$ cat config.mk
export PLATFORM = ihp-sg13g2
export DESIGN_NAME = majority_vote_reg
export DESIGN_NICKNAME = d
export VERILOG_FILES = /design/src/rtl/majority_vote_pkg.sv /design/src/rtl/majority_vote_reg_copy_health_fsm.sv /design/src/rtl/majority_vote_reg.sv
export SDC_FILE = /design/constraint.sdc
export NUM_CORES = 1
export LEC_CHECK = 0
export ABC_AREA = 1
export BUFFER_PORTS_ARGS = -buffer_cell sg13g2_buf_4
export CORE_ASPECT_RATIO = 0.9
export CORE_MARGIN = 30
export CORE_UTILIZATION = 35
export CTS_BUF_LIST = sg13g2_buf_4 sg13g2_buf_8 sg13g2_buf_16
export CTS_CLUSTER_DIAMETER = 60
export DETAILED_ROUTE_END_ITERATION = 12
export HOLD_SLACK_MARGIN = 0.06
export PLACE_DENSITY_LB_ADDON = 0.15
export SYNTH_ARGS = -nofsm -noshare
export SYNTH_HDL_FRONTEND = slang
export SYNTH_SLANG_ARGS = --single-unit
$ cat constraint.sdc
create_clock -name clk_i -period 2.3 [get_ports clk_i]
set_input_delay 0.46 -clock clk_i [delete_from_list [all_inputs] [get_ports clk_i]]
set_output_delay 0.46 -clock clk_i [all_outputs]
set_load 0.05 [all_outputs]
$ cat src/rtl/majority_vote_pkg.sv
// Shared types, limits and voting helpers for the N-modular-redundant voting register.
package majority_vote_pkg;

  // Health state of one replica.
  typedef enum logic [1:0] {
    CS_OK      = 2'b00,
    CS_SUSPECT = 2'b01,
    CS_FAILED  = 2'b10
  } copy_state_e;

  // Largest replica count supported; vote columns are zero-padded to this width.
  localparam int unsigned MAX_N = 7;

  // Width of the per-copy consecutive-mismatch counter (covers thresholds up to 255).
  localparam int unsigned HCNT_W = 8;

  // Number of set bits in a padded replica column.
  function automatic logic [3:0] popcount(input logic [MAX_N-1:0] v);
    logic [3:0] c;
    c = 4'd0;
    for (int i = 0; i < MAX_N; i++) begin
      c = c + {3'b000, v[i]};
    end
    return c;
  endfunction

  // Majority of one bit column over the healthy copies. A tie resolves to the
  // lowest-index healthy copy; with no healthy copy the result is copy 0.
  function automatic logic vote_bit(input logic [MAX_N-1:0] bits,
                                    input logic [MAX_N-1:0] healthy);
    logic [4:0] ones_x2;
    logic [4:0] n_healthy;
    logic       tie_bit;
    logic       found;
    ones_x2   = {popcount(bits & healthy), 1'b0};
    n_healthy = {1'b0, popcount(healthy)};
    tie_bit   = bits[0];
    found     = 1'b0;
    for (int i = 0; i < MAX_N; i++) begin
      if (!found && healthy[i]) begin
        tie_bit = bits[i];
        found   = 1'b1;
      end
    end
    if (n_healthy == 5'd0) begin
      return bits[0];
    end else if (ones_x2 > n_healthy) begin
      return 1'b1;
    end else if (ones_x2 < n_healthy) begin
      return 1'b0;
    end else begin
      return tie_bit;
    end
  endfunction

endpackage

$ cat src/rtl/majority_vote_reg_copy_health_fsm.sv
// Health tracker for a single replica: counts consecutive mismatching valid
// samples and latches a sticky failure once the threshold is reached.
module copy_health_fsm
  import majority_vote_pkg::*;
#(
  parameter int unsigned FAIL_THRESH = 4
) (
  input  logic clk_i,
  input  logic rst_ni,
  input  logic clear_i,
  input  logic valid_i,
  input  logic mismatch_i,
  output logic failed_o
);

  if (FAIL_THRESH < 1 || FAIL_THRESH > 255) begin : g_bad_thresh
    $error("copy_health_fsm: FAIL_THRESH must be in 1..255");
  end

  localparam logic [HCNT_W-1:0] THRESH = HCNT_W'(FAIL_THRESH);

  copy_state_e        state_r;
  copy_state_e        state_s;
  logic [HCNT_W-1:0]  cnt_r;
  logic [HCNT_W-1:0]  cnt_s;
  logic [HCNT_W-1:0]  cnt_inc_s;
  logic               failed_r;

  // Next-state and counter logic; clear overrides any effect of a same-cycle sample.
  always_comb begin
    state_s   = state_r;
    cnt_s     = cnt_r;
    cnt_inc_s = cnt_r + 8'd1;
    if (clear_i) begin
      state_s = CS_OK;
      cnt_s   = 8'd0;
    end else if (valid_i) begin
      case (state_r)
        CS_OK: begin
          if (mismatch_i) begin
            cnt_s   = 8'd1;
            state_s = (THRESH <= 8'd1) ? CS_FAILED : CS_SUSPECT;
          end else begin
            cnt_s   = 8'd0;
            state_s = CS_OK;
          end
        end
        CS_SUSPECT: begin
          if (mismatch_i) begin
            cnt_s   = cnt_inc_s;
            state_s = (cnt_inc_s >= THRESH) ? CS_FAILED : CS_SUSPECT;
          end else begin
            cnt_s   = 8'd0;
            state_s = CS_OK;
          end
        end
        CS_FAILED: begin
          state_s = CS_FAILED;
          cnt_s   = cnt_r;
        end
        default: begin
          state_s = CS_OK;
          cnt_s   = 8'd0;
        end
      endcase
    end else begin
      state_s = state_r;
      cnt_s   = cnt_r;
    end
  end

  // State, counter and registered failure flag.
  always_ff @(posedge clk_i or negedge rst_ni) begin
    if (!rst_ni) begin
      state_r  <= CS_OK;
      cnt_r    <= 8'd0;
      failed_r <= 1'b0;
    end else begin
      state_r  <= state_s;
      cnt_r    <= cnt_s;
      failed_r <= (state_s == CS_FAILED);
    end
  end

  assign failed_o = failed_r;

endmodule

$ cat src/rtl/majority_vote_reg.sv
// N-modular-redundant voting register: registers the bitwise majority of the
// healthy replicas, reports per-copy disagreement and excludes copies that
// disagree persistently.
module majority_vote_reg
  import majority_vote_pkg::*;
#(
  parameter int unsigned WIDTH       = 1,
  parameter int unsigned N           = 3,
  parameter int unsigned FAIL_THRESH = 4,
  parameter int unsigned CNT_W       = 8
) (
  input  logic                 clk_i,
  input  logic                 rst_ni,
  input  logic                 valid_i,
  input  logic [N*WIDTH-1:0]   x_i,
  input  logic                 clear_i,
  output logic [WIDTH-1:0]     y_o,
  output logic                 valid_o,
  output logic [N-1:0]         mismatch_o,
  output logic [N-1:0]         failed_o,
  output logic                 no_quorum_o,
  output logic [CNT_W-1:0]     err_cnt_o
);

  if ((N % 2) == 0 || N < 3 || N > MAX_N) begin : g_bad_n
    $error("majority_vote_reg: N must be odd and in 3..7");
  end
  if (FAIL_THRESH < 1) begin : g_bad_thresh
    $error("majority_vote_reg: FAIL_THRESH must be at least 1");
  end

  localparam logic [CNT_W-1:0] ERR_MAX = {CNT_W{1'b1}};

  logic [N-1:0]       failed_s;
  logic [MAX_N-1:0]   healthy_s;
  logic [MAX_N-1:0]   col_s;
  logic [WIDTH-1:0]   vote_s;
  logic [N-1:0]       mismatch_s;
  logic               no_quorum_s;

  logic [WIDTH-1:0]   y_r;
  logic               valid_r;
  logic [N-1:0]       mismatch_r;
  logic               no_quorum_r;
  logic [CNT_W-1:0]   err_cnt_r;

  // Combinational vote over the copies that are healthy in the current cycle.
  always_comb begin
    healthy_s = {MAX_N{1'b0}};
    col_s     = {MAX_N{1'b0}};
    vote_s    = {WIDTH{1'b0}};
    for (int k = 0; k < N; k++) begin
      healthy_s[k] = ~failed_s[k];
    end
    for (int w = 0; w < WIDTH; w++) begin
      col_s = {MAX_N{1'b0}};
      for (int k = 0; k < N; k++) begin
        col_s[k] = x_i[k*WIDTH + w];
      end
      vote_s[w] = vote_bit(col_s, healthy_s);
    end
    no_quorum_s = &failed_s;
  end

  // Every copy, failed or not, is compared against the vote.
  always_comb begin
    mismatch_s = {N{1'b0}};
    for (int k = 0; k < N; k++) begin
      mismatch_s[k] = |(x_i[k*WIDTH +: WIDTH] ^ vote_s);
    end
  end

  for (genvar k = 0; k < N; k++) begin : g_copy
    copy_health_fsm #(
      .FAIL_THRESH (FAIL_THRESH)
    ) u_health (
      .clk_i      (clk_i),
      .rst_ni     (rst_ni),
      .clear_i    (clear_i),
      .valid_i    (valid_i),
      .mismatch_i (mismatch_s[k]),
      .failed_o   (failed_s[k])
    );
  end

  // Voted result and per-sample status; held while no sample arrives.
  always_ff @(posedge clk_i or negedge rst_ni) begin
    if (!rst_ni) begin
      y_r         <= {WIDTH{1'b0}};
      valid_r     <= 1'b0;
      mismatch_r  <= {N{1'b0}};
      no_quorum_r <= 1'b0;
    end else if (valid_i) begin
      y_r         <= vote_s;
      valid_r     <= 1'b1;
      mismatch_r  <= mismatch_s;
      no_quorum_r <= no_quorum_s;
    end else begin
      valid_r     <= 1'b0;
    end
  end

  // Saturating count of samples where any copy disagreed; clear wins over counting.
  always_ff @(posedge clk_i or negedge rst_ni) begin
    if (!rst_ni) begin
      err_cnt_r <= {CNT_W{1'b0}};
    end else if (clear_i) begin
      err_cnt_r <= {CNT_W{1'b0}};
    end else if (valid_i && (|mismatch_s) && (err_cnt_r != ERR_MAX)) begin
      err_cnt_r <= err_cnt_r + CNT_W'(1);
    end else begin
      err_cnt_r <= err_cnt_r;
    end
  end

  assign y_o         = y_r;
  assign valid_o     = valid_r;
  assign mismatch_o  = mismatch_r;
  assign failed_o    = failed_s;
  assign no_quorum_o = no_quorum_r;
  assign err_cnt_o   = err_cnt_r;

endmodule

==> results by group, run 1 <==
Setup path
  – CP Class: in -> reg
  – Worst Reg-to-Reg Cells: 13
  – Crit-path cells: buf_4 > nor2_2 > nand2_1 > nor2b_1 > nor2b_2 > or2_2 > nand2_1 > inv_1 > nand3_1 > nand2_2 > buf_1 > nand3_1 > nand2_1
  – R2R Setup Slk: a little under 900 ps
  – Reg-to-reg startpoint: err_cnt_o[0]
  – Max Fanout on Critical Path: 8
  – CP startpoint kind: input pin
  – CP most frequent cell: nand2_1
  – Beginning of the critical path: x_i[1]
  – WP buf/inv: 3
  – Worst path arrival time: 1590 ps
  – CP endpoint kind: flip-flop
  – Critical R2R Capture: err_cnt_o[4]
  – CP max stage cell: buf_1
  – Critical Path RT: around 2400 ps
  – Largest stage delay on the critical path: around 170 ps
  – Worst path top cell family by delay: simple AND/OR/NAND/NOR gates

Routing
  – DRT antenna net count: 0
  – Iter 0 DRT Violations: 56
  – Remaining DRCs: 0
  – Final wirelength: around 8100 um
  – Vias: between 2000 and 2500
  – Length of the first detailed-routing pass in iterations: 4
  – DR WL/cell: about 21 um
  – Post-DR vias/cell: 5.69

STA
  – Fin Setup TNS: 0 ps
  – Slew headroom: between 80% and 90%
  – FMAX: around 680 MHz
  – # setup viols final: 0
  – Final min period: ~1500 ps
  – Worst-margin pin slew: ~360 ps
  – Fin Hold WS: roughly 300 ps
  – RSZ-0062 raised after global routing: false
  – Final Hold Vio Count: 0
  – Skew final: approximately 6.3 ps
  – Final period util: 63.8%
  – Max-fanout violation count: 0
  – Slew Limit Fails: 0

Synth
  – Synth warn: 1
  – Register area share after synthesis: slightly below 50%
  – Synthesized net count: around 350
  – Yosys top cell by area: dfrbpq_1
  – Yosys reg bits: between 40 and 50
  – Synth Instances: around 340
  – Synth Flop Type: dfrbpq_1
  – Synthesized area: 0.00479 mm^2
  – Synth top area share: between 40% and 50%
  – Synthesized area per cell: 14.0 um^2
  – Synth top area cells: dfrbpq_1 (48%), nand2_1 (15%), nand3_1 (5.5%), nor2_1 (5.3%), a21oi_1 (4.2%)
  – Synth cell types: 25

Global routing
  – Largest net degree at the start of global routing: 9
  – GRT Overall Usage: under 10%
  – Grt ovf: 0
  – First-pass GRT wire length: around 13000 um
  – Vias in the first global route: 2267
  – Antenna violations before repair: 0

Place
  – Post-DP HPWL: 6090 um
  – Routability congestion estimate: about 0.50
  – Buffers on Ports: 23
  – Post-DP Area: a little over 0.005 mm^2

Clock tree
  – CTS Buf Count: 9
  – H-tree levels: 3
  – Clock Latency Late Sink: approximately 230 ps
  – Hold-fix buffers, CTS: 0
  – CTS Sinks: 47
  – Clock Path Buffers: 2
  – CTS tree: done
  – Root Driver: buf_4
  – CTS resizes: 0
  – CTS clk-pin slew, worst paths: approximately 50 ps
  – # Post-CTS Setup Buffers: 0

Die
  – CORE AREA: 0.0135 mm^2
  – Initial Util: 35.5%
  – Row cnt: 29
  – Top-Level Pins: 24
  – Die height: 171 um
  – Tap cells: 0
  – Die area: about 0.031 mm^2
  – Horiz. Die Dim: 183 um

Layout
  – # diodes: 0
  – Share of layout cells above drive strength 1: roughly 15%
  – Fin nets: around 390
  – Design Area, Final: approximately 0.0053 mm^2
  – Layout area overhead: 10.3%
  – Layout Utilization: between 30% and 40%

Status
  – Status: complete, no violations

Hold path
  – Hold path start: mismatch_o[0]
  – Hold Crit Class: reg -> reg
  – Hold endpoint: mismatch_o[0]
  – Cells on Worst Hold Path: 2

Power and ir drop
  – Pwr dens: approximately 320 mW/mm^2
  – Total Power: between 1500 and 2000 uW
  – Maximum VDD drop: 7.81 mV
  – LEAKAGE: roughly 0.53 uW

Run
  – Max Cap Viol: 0
[layer usage]
metal / vias to the layer above / track usage [%] / wire length [um]
Metal1: 1198 / - / -
Metal2: 953 / 8.08 / 3970
Metal3: 4 / 6.73 / 4130
Metal4: 0 / 0 / 4
Metal5: - / 0 / 0
[metrics by stage]
step,cells,setup slack (ps)
floorplan,341,879
global placement,369,598
detailed placement,369,594
CTS,379,847
global route,379,655
finish,379,832
[state kept, by name (all words and copies together), names as in the netlist]
name,count
err_cnt_o,8
y_o,1
valid_o,1
mismatch_o,3
no_quorum_o,1
g_copy.u_health.state_r,6
g_copy.u_health.cnt_r,24
g_copy.u_health.failed_o,3
[cells in the mapped netlist, types with 2 or more instances]
master and n:
a21oi_1 22, buf_1 7, dfrbpq_1 47, inv_1 33
nand2_1 96, nand2_2 6, nand2b_1 7, nand2b_2 4
nand3_1 29, nand4_1 3, nor2_1 35, nor2_2 3
nor2b_1 2, nor2b_2 5, nor3_1 8, nor3_2 4
o21ai_1 12, xnor2_1 8, xor2_1 4
[cell usage in the layout, fill, tap and decap left out]
master / instances
nor3_2: 4
nand3_1: 29
or2_2: 1
buf_4: 32
xor2_1: 4
xnor2_1: 8
nand2_2: 6
nand2b_1: 7
dfrbpq_1: 47
nor2_1: 35
nand2_1: 96
a21o_1: 1
nor3_1: 8
inv_1: 34
nor2_2: 3
nand4_1: 3
a21oi_1: 22
nand2b_2: 4
buf_1: 12
o21ai_1: 12
mux2_2: 1
nor2b_1: 2
inv_2: 1
nand3b_1: 1
nor2b_2: 5
buf_2: 1
[how the worst max path moves through the flow]
stage,slack [ps],depth (start not counted),end
after global placement,600,13,err_cnt_o[4]
final,830,13,err_cnt_o[4]
after detailed placement,590,13,err_cnt_o[4]
after global routing,650,13,err_cnt_o[4]
after CTS,850,13,err_cnt_o[4]
after floorplan,880,12,g_copy[1].u_health.cnt_r[5]
[report_power, final]
group          total [uW]  internal (uW)  switching (uW)
clock network         331            145             185
registers            1170           1150            23.3
logic                 181           62.9             118
[cells by family after synthesis]
group	Yosys count	synth area share, %
compound gates	35	6.71
xor+xnor	12	3.64
buf+inv	42	5.46
flops	47	48.1
mux	1	0.417
simple gates	204	35.7
[tightest hold or removal path: stages, from the launching register on]
cell	delay (ps)
dfrbpq_1	190
nor2_1	50
a21oi_1	30
[cell type report]
| type | count | area [um^2] |
|---|---|---|
| Fill cell | 860 | 8190 |
| Clock inverter | 1 | 5.44 |
| Clock buffer | 9 | 131 |
| Sequential cell | 47 | 2300 |
| Timing Repair Buffer | 36 | 430 |
| Multi-Input combinational cell | 252 | 2220 |
| Inverter | 34 | 187 |
Power figures use the tool's default switching activity.
==> run 2, diff against run 1 <==
--- a/config.mk
+++ b/config.mk
@@ -5,7 +5,7 @@
 export SDC_FILE = /design/constraint.sdc
 export NUM_CORES = 1
 export LEC_CHECK = 0
-export ABC_AREA = 1
+export ABC_AREA = 0
 export BUFFER_PORTS_ARGS = -buffer_cell sg13g2_buf_4
 export CORE_ASPECT_RATIO = 0.9
 export CORE_MARGIN = 30
==> constraint.sdc (replaced) <==
create_clock -name clk_i -period 1.3 [get_ports clk_i]
set_input_delay 0.26 -clock clk_i [delete_from_list [all_inputs] [get_ports clk_i]]
set_output_delay 0.26 -clock clk_i [all_outputs]
set_load 0.05 [all_outputs]
==> results by group, run 2 <==
Die
  – CORE AREA: about 0.014 mm^2
  – Die height: roughly 170 um
  – Horiz. Die Dim: between 150 and 200 um
  – Initial Util: between 30% and 40%
  – Row cnt: 30
  – Top-Level Pins: 24
  – Die area: roughly 0.033 mm^2
  – Tap cells: 0

Setup path
  – WP buf/inv: 1
  – Max Fanout on Critical Path: 7
  – Crit-path cells: nor2b_1 > nor3_1 > nor4_2 > buf_1 > nand4_1 > a22oi_1
  – CP Class: reg -> reg
  – R2R Setup Slk: roughly 140 ps
  – CP max stage cell: dfrbpq_1
  – Reg-to-reg startpoint: g_copy[2].u_health.failed_o
  – Worst path top cell family by delay: simple AND/OR/NAND/NOR gates
  – Critical Path RT: about 1400 ps
  – Worst Reg-to-Reg Cells: 6
  – Critical R2R Capture: g_copy[2].u_health.cnt_r[6]
  – Beginning of the critical path: g_copy[2].u_health.failed_o
  – CP endpoint kind: flip-flop
  – CP startpoint kind: flip-flop
  – Worst path arrival time: approximately 1300 ps
  – Largest stage delay on the critical path: ~250 ps

Layout
  – Share of layout cells above drive strength 1: approximately an eighth
  – Largest reg by FF count: g_copy.u_health.cnt_r
  – Most common cell after layout, fill and taps aside: dfrbpq_1
  – # diodes: 0
  – Most frequent cells in the layout: dfrbpq_1 (46), nand2_1 (36), buf_4 (32), buf_1 (30), nor2_1 (25)
  – Layout area overhead: 11.1%
  – Fin nets: between 300 and 400
  – Fill cells: about 900
  – Largest register FFs: 24
  – Area of the multi-input gates: between 0.002 and 0.0025 mm^2
  – Register area: roughly 0.0023 mm^2

Synth
  – Synthesized area per cell: ~15 um^2
  – Register area share after synthesis: between 40 and 50%
  – XOR/XNOR share of the synthesized area: about 2.8%
  – Synthesized net count: around 340
  – Largest family of logic cells by synthesized area: simple AND/OR/NAND/NOR gates
  – Synth top area cells: dfrbpq_1 (45%), nand2_1 (5.1%), nand3_1 (4.3%), o21ai_1 (4.1%), a21oi_1 (3.9%)
  – Yosys reg bits: 47
  – Simple-Gate Fraction of Synth Area: ~32%
  – Synth Instances: ~340
  – Post-synthesis mux area share: under 10%
  – Top cells by count, synth: dfrbpq_1 (47), nand2_1 (36), nor2_1 (25), nand3_1 (24), o21ai_1 (23)
  – Synth Flop Type: dfrbpq_1
  – Compound-Gate Fraction of Synth Area: a little under an eighth
  – Cell with the most instances after synthesis: dfrbpq_1
  – Synth cell types: 35
  – Synthesized area: just over 0.005 mm^2
  – Synth warn: 1
  – Synth top area share: 45.1%
  – Yosys top cell by area: dfrbpq_1

Global routing
  – Grt peak-use layer: Metal2
  – Largest net degree at the start of global routing: 9
  – Vias in the first global route: ~2400
  – Metal4 Usage GRT: 0%
  – Metal2 Usage GRT: between 9 and 10%
  – Grt ovf: 0
  – Metal3 GRT Util: under 10%
  – GRT Overall Usage: between 3 and 4%
  – Antenna violations before repair: 0
  – First-pass GRT wire length: 15000 um

Routing
  – Post-DR vias/cell: between 6 and 7
  – DRT antenna net count: 0
  – Vias: approximately 2400
  – DR WL/cell: about 23 um
  – Remaining DRCs: 0
  – Final wirelength: roughly 9000 um
  – Length of the first detailed-routing pass in iterations: 4
  – Iter 0 DRT Violations: around 120

STA
  – Skew final: ~5.2 ps
  – Worst-margin pin slew: ~280 ps
  – # setup viols final: 0
  – Max-fanout violation count: 0
  – Fin Hold WS: 226 ps
  – Final Hold Vio Count: 0
  – Slew headroom: roughly 89%
  – Final min period: about 1200 ps
  – Slew Limit Fails: 0
  – FMAX: around 860 MHz
  – Final period util: around nine tenths
  – Fin Setup TNS: 0 ps

Clock tree
  – Hold-fix buffers, CTS: 0
  – CTS Buf Count: 9
  – CTS tree: done
  – H-tree levels: 3
  – Clock Latency Late Sink: around 230 ps
  – CTS clk-pin slew, worst paths: around 50 ps
  – Root Driver: buf_4
  – CTS Sinks: between 40 and 50
  – Clock Path Buffers: 2

Power and ir drop
  – LEAKAGE: 0.563 uW
  – Total Power: 2860 uW
  – Pwr dens: 505 mW/mm^2
  – Maximum VDD drop: 8.29 mV

Place
  – Post-DP HPWL: roughly 7100 um
  – Buffers on Ports: 23
  – Routability congestion estimate: between 0.4 and 0.5

Hold path
  – Hold Crit Class: in -> async

Status
  – Status: complete, no violations

Run
  – Max Cap Viol: 0
## run 2: changes by cell type after synthesis, sizes merged, moves of 10 or more
cell / previous run / this run
nor2: 38 / 25
nand4: 3 / 15
inv: 34 / 22
nand2: 102 / 37
and2: 0 / 11
nor4: 0 / 10
buf: 8 / 19
o21ai: 12 / 23
## run 2: cell type report
type / count / share of cell area, %
multi-input cells: 248 / 42.9
flip-flops and latches: 47 / 40.6
repair buffers: 64 / 12.0
clock buffers: 9 / 2.30
inverters: 22 / 2.14
clock inverters: 1 / 0.0959
## run 2: layer usage
| metal | vias to the layer above | wire, um |
|---|---|---|
| Metal5 | - | 0 |
| Metal4 | 0 | 149 |
| Metal3 | 37 | 3960 |
| Metal2 | 1076 | 5050 |
| Metal1 | 1318 | - |
## run 2: through the flow
stage,worst slack (ps),instance area (um^2),std cells,util [%]
2_1_floorplan,77.7,5110,336,-
3_3_place_gp,21.3,5530,380,38.5
6_report,143,5680,391,39.5
3_5_place_dp,-1.70,5530,380,38.5
4_1_cts,54.3,5660,390,39.4
5_1_grt,-7.51,5680,391,39.5
## run 2: worst max-delay path by stage
stage,to,slack (ps),cells past startpoint
5_1_grt,g_copy[2].u_health.cnt_r[6],-8,6
3_3_place_gp,g_copy[2].u_health.cnt_r[6],20,7
4_1_cts,g_copy[2].u_health.cnt_r[6],50,7
6_report,g_copy[2].u_health.cnt_r[6],140,6
3_5_place_dp,g_copy[0].u_health.cnt_r[3],-2,8
2_1_floorplan,g_copy[2].u_health.cnt_r[7],80,7
## run 2: repair_timing
item | 4_1_cts | 5_1_grt
gates resized for setup | 0 | 2
setup buffers | 0 | 1
endpoints found under the setup margin | 0 | 10
## run 2: cell families (layout without fill, tap and decap cells)
kind of cell	after synthesis	in the layout
compound gates	59	59
simple gates	176	176
buf+inv	41	96
flops	47	47
xor+xnor	10	10
mux	3	3
## run 2: power by group
group | switching (uW) | internal (uW)
Combinational | 157 | 101
Clock | 318 | 257
Sequential | 27.4 | 2000
==> run 3, diff against run 2 <==
--- a/config.mk
+++ b/config.mk
@@ -8,13 +8,12 @@
 export ABC_AREA = 0
 export BUFFER_PORTS_ARGS = -buffer_cell sg13g2_buf_4
 export CORE_ASPECT_RATIO = 0.9
-export CORE_MARGIN = 30
-export CORE_UTILIZATION = 35
+export CORE_UTILIZATION = 54
 export CTS_BUF_LIST = sg13g2_buf_4 sg13g2_buf_8 sg13g2_buf_16
 export CTS_CLUSTER_DIAMETER = 60
 export DETAILED_ROUTE_END_ITERATION = 12
 export HOLD_SLACK_MARGIN = 0.06
-export PLACE_DENSITY_LB_ADDON = 0.15
+export PLACE_DENSITY = 0.75
 export SYNTH_ARGS = -nofsm -noshare
 export SYNTH_HDL_FRONTEND = slang
 export SYNTH_SLANG_ARGS = --single-unit
==> results by group, run 3 (same netlist as run 2, synthesis figures left out) <==
STA
  – Max-fanout violation count: 0
  – Fin Setup TNS: 0 ps
  – # setup viols final: 0
  – Slew Limit Fails: 0
  – Fin Hold WS: a little under 200 ps
  – FMAX: around 830 MHz
  – Skew final: 5.87 ps
  – Final Hold Vio Count: 0
  – Worst-margin pin slew: about 260 ps
  – Final min period: roughly 1200 ps
  – RSZ-0062 raised after global routing: false
  – Slew headroom: 89.5%
  – Final period util: between 90% and 100%

Die
  – Horiz. Die Dim: ~140 um
  – CORE AREA: approximately 0.0093 mm^2
  – Die height: ~130 um
  – Initial Util: a little under three fifths
  – Tap cells: 0
  – Row cnt: 24
  – Top-Level Pins: 24
  – Die area: ~0.018 mm^2

Clock tree
  – Clock Latency Late Sink: approximately 230 ps
  – CTS Sinks: 47
  – CTS Buf Count: 9
  – Root Driver: buf_4
  – Clock Path Buffers: 2
  – CTS tree: done
  – CTS clk-pin slew, worst paths: approximately 50 ps
  – H-tree levels: 3

Setup path
  – Crit-path cells: nor2b_1 > and2_1 > a221oi_1 > buf_8 > buf_1 > a21oi_1 > a21o_1
  – CP max stage cell: dfrbpq_1
  – Critical Path RT: approximately 1400 ps
  – CP endpoint kind: flip-flop
  – Worst Reg-to-Reg Cells: 7
  – CP Class: reg -> reg
  – CP startpoint kind: flip-flop
  – Worst path arrival time: about 1300 ps
  – Max Fanout on Critical Path: 8
  – Largest stage delay on the critical path: between 200 and 300 ps

Hold path
  – Hold Crit Class: in -> reg
  – Cells on Worst Hold Path: 2

Power and ir drop
  – LEAKAGE: ~0.25 uW
  – Maximum VDD drop: 5.99 mV
  – Pwr dens: just over 500 mW/mm^2

Routing
  – Vias: 2474
  – DR WL/cell: about 22 um
  – Remaining DRCs: 0
  – Final wirelength: 8480 um
  – Length of the first detailed-routing pass in iterations: 4
  – DRT antenna net count: 0
  – Post-DR vias/cell: 6.30
  – Iter 0 DRT Violations: between 150 and 200

Layout
  – Area of the multi-input gates: 0.00243 mm^2
  – Design Area, Final: 0.00570 mm^2
  – Register area: 0.00230 mm^2
  – Layout Utilization: roughly three fifths
  – Fin nets: between 400 and 500
  – Share of layout cells above drive strength 1: between 10% and 20%
  – Final Instance Count excl. Fillers: ~390
  – Fill cells: 502
  – Largest register FFs: 24
  – # diodes: 0
  – Most common cell after layout, fill and taps aside: dfrbpq_1
  – Largest reg by FF count: g_copy.u_health.cnt_r
  – Most frequent cells in the layout: dfrbpq_1 (46), nand2_1 (36), buf_4 (33), buf_1 (32), nor2_1 (25)
  – Layout area overhead: 11.5%

Status
  – Status: complete, no violations

Place
  – Post-DP Area: about 0.0055 mm^2
  – Placed insts: approximately 380
  – Routability congestion estimate: between 0.4 and 0.5
  – Post-DP HPWL: approximately 6300 um
  – Buffers on Ports: 23

Global routing
  – Grt ovf: 0
  – First-pass GRT wire length: roughly 14000 um
  – Vias in the first global route: approximately 2500
  – GRT Overall Usage: 7.00%
  – Largest net degree at the start of global routing: 9
  – Antenna violations before repair: 0

Run
  – Max Cap Viol: 0
## run 3: cell types whose count changed in the layout (fill, tap and decap cells not counted)
cell,change
buf_1,+2
buf_2,-1
buf_4,+1
## run 3: path summary, 6_finish.rpt
check	from	slack [ps]	endpoint
min in group asynchronous	rst_ni	240	g_copy[0].u_health.cnt_r[7]
setup / recovery	g_copy[2].u_health.failed_o	100	g_copy[0].u_health.cnt_r[5]
hold / removal	clear_i	200	g_copy[0].u_health.cnt_r[0]
max in group asynchronous	rst_ni	670	g_copy[1].u_health.cnt_r[2]
hold reg to reg	mismatch_o[0]	310	mismatch_o[0]
setup reg to reg	g_copy[2].u_health.failed_o	100	g_copy[0].u_health.cnt_r[5]
## run 3: final cells by class
type | count | share of cell area (%)
multi-input cells | 248 | 42.7
flip-flops and latches | 47 | 40.5
repair buffers | 66 | 12.3
clock buffers | 9 | 2.29
inverters | 22 | 2.13
clock inverters | 1 | 0.0956
## run 3: stage by stage
stage | total power [uW] | worst slack (ps)
after floorplan | 2210 | 77.7
after global placement | 2320 | -34.4
after detailed placement | 2320 | -79.1
after CTS | 2890 | 41.2
after global routing | 2960 | 3.63
final | 2870 | 98.5
## run 3: what timing repair did
action	4_1_cts	5_1_grt
setup endpoints to repair	0	14
hold buffers	0	0
gates resized for setup	0	3
setup buffers	0	1
## run 3: per-layer routing
metal	global-route usage, %	share of wire (%)	wire [um]	vias up
Metal1	-	-	-	1322
Metal2	18.6	55	4630	1104
Metal3	10.5	43	3650	46
Metal4	0	2.2	186	2
Metal5	0	0.083	7	-
## run 3: critical path, delay by kind of cell, from the launching register on
kind / cells / cell delay (ps)
flops: 1 / 260
simple gates: 2 / 170
compound gates: 3 / 390
buf+inv: 2 / 270
## run 3: power breakdown
| group | internal (uW) | switching, uW |
|---|---|---|
| clock | 257 | 314 |
| sequential | 2000 | 28.3 |
| combinational | 107 | 158 |
| total | 2370 | 500 |
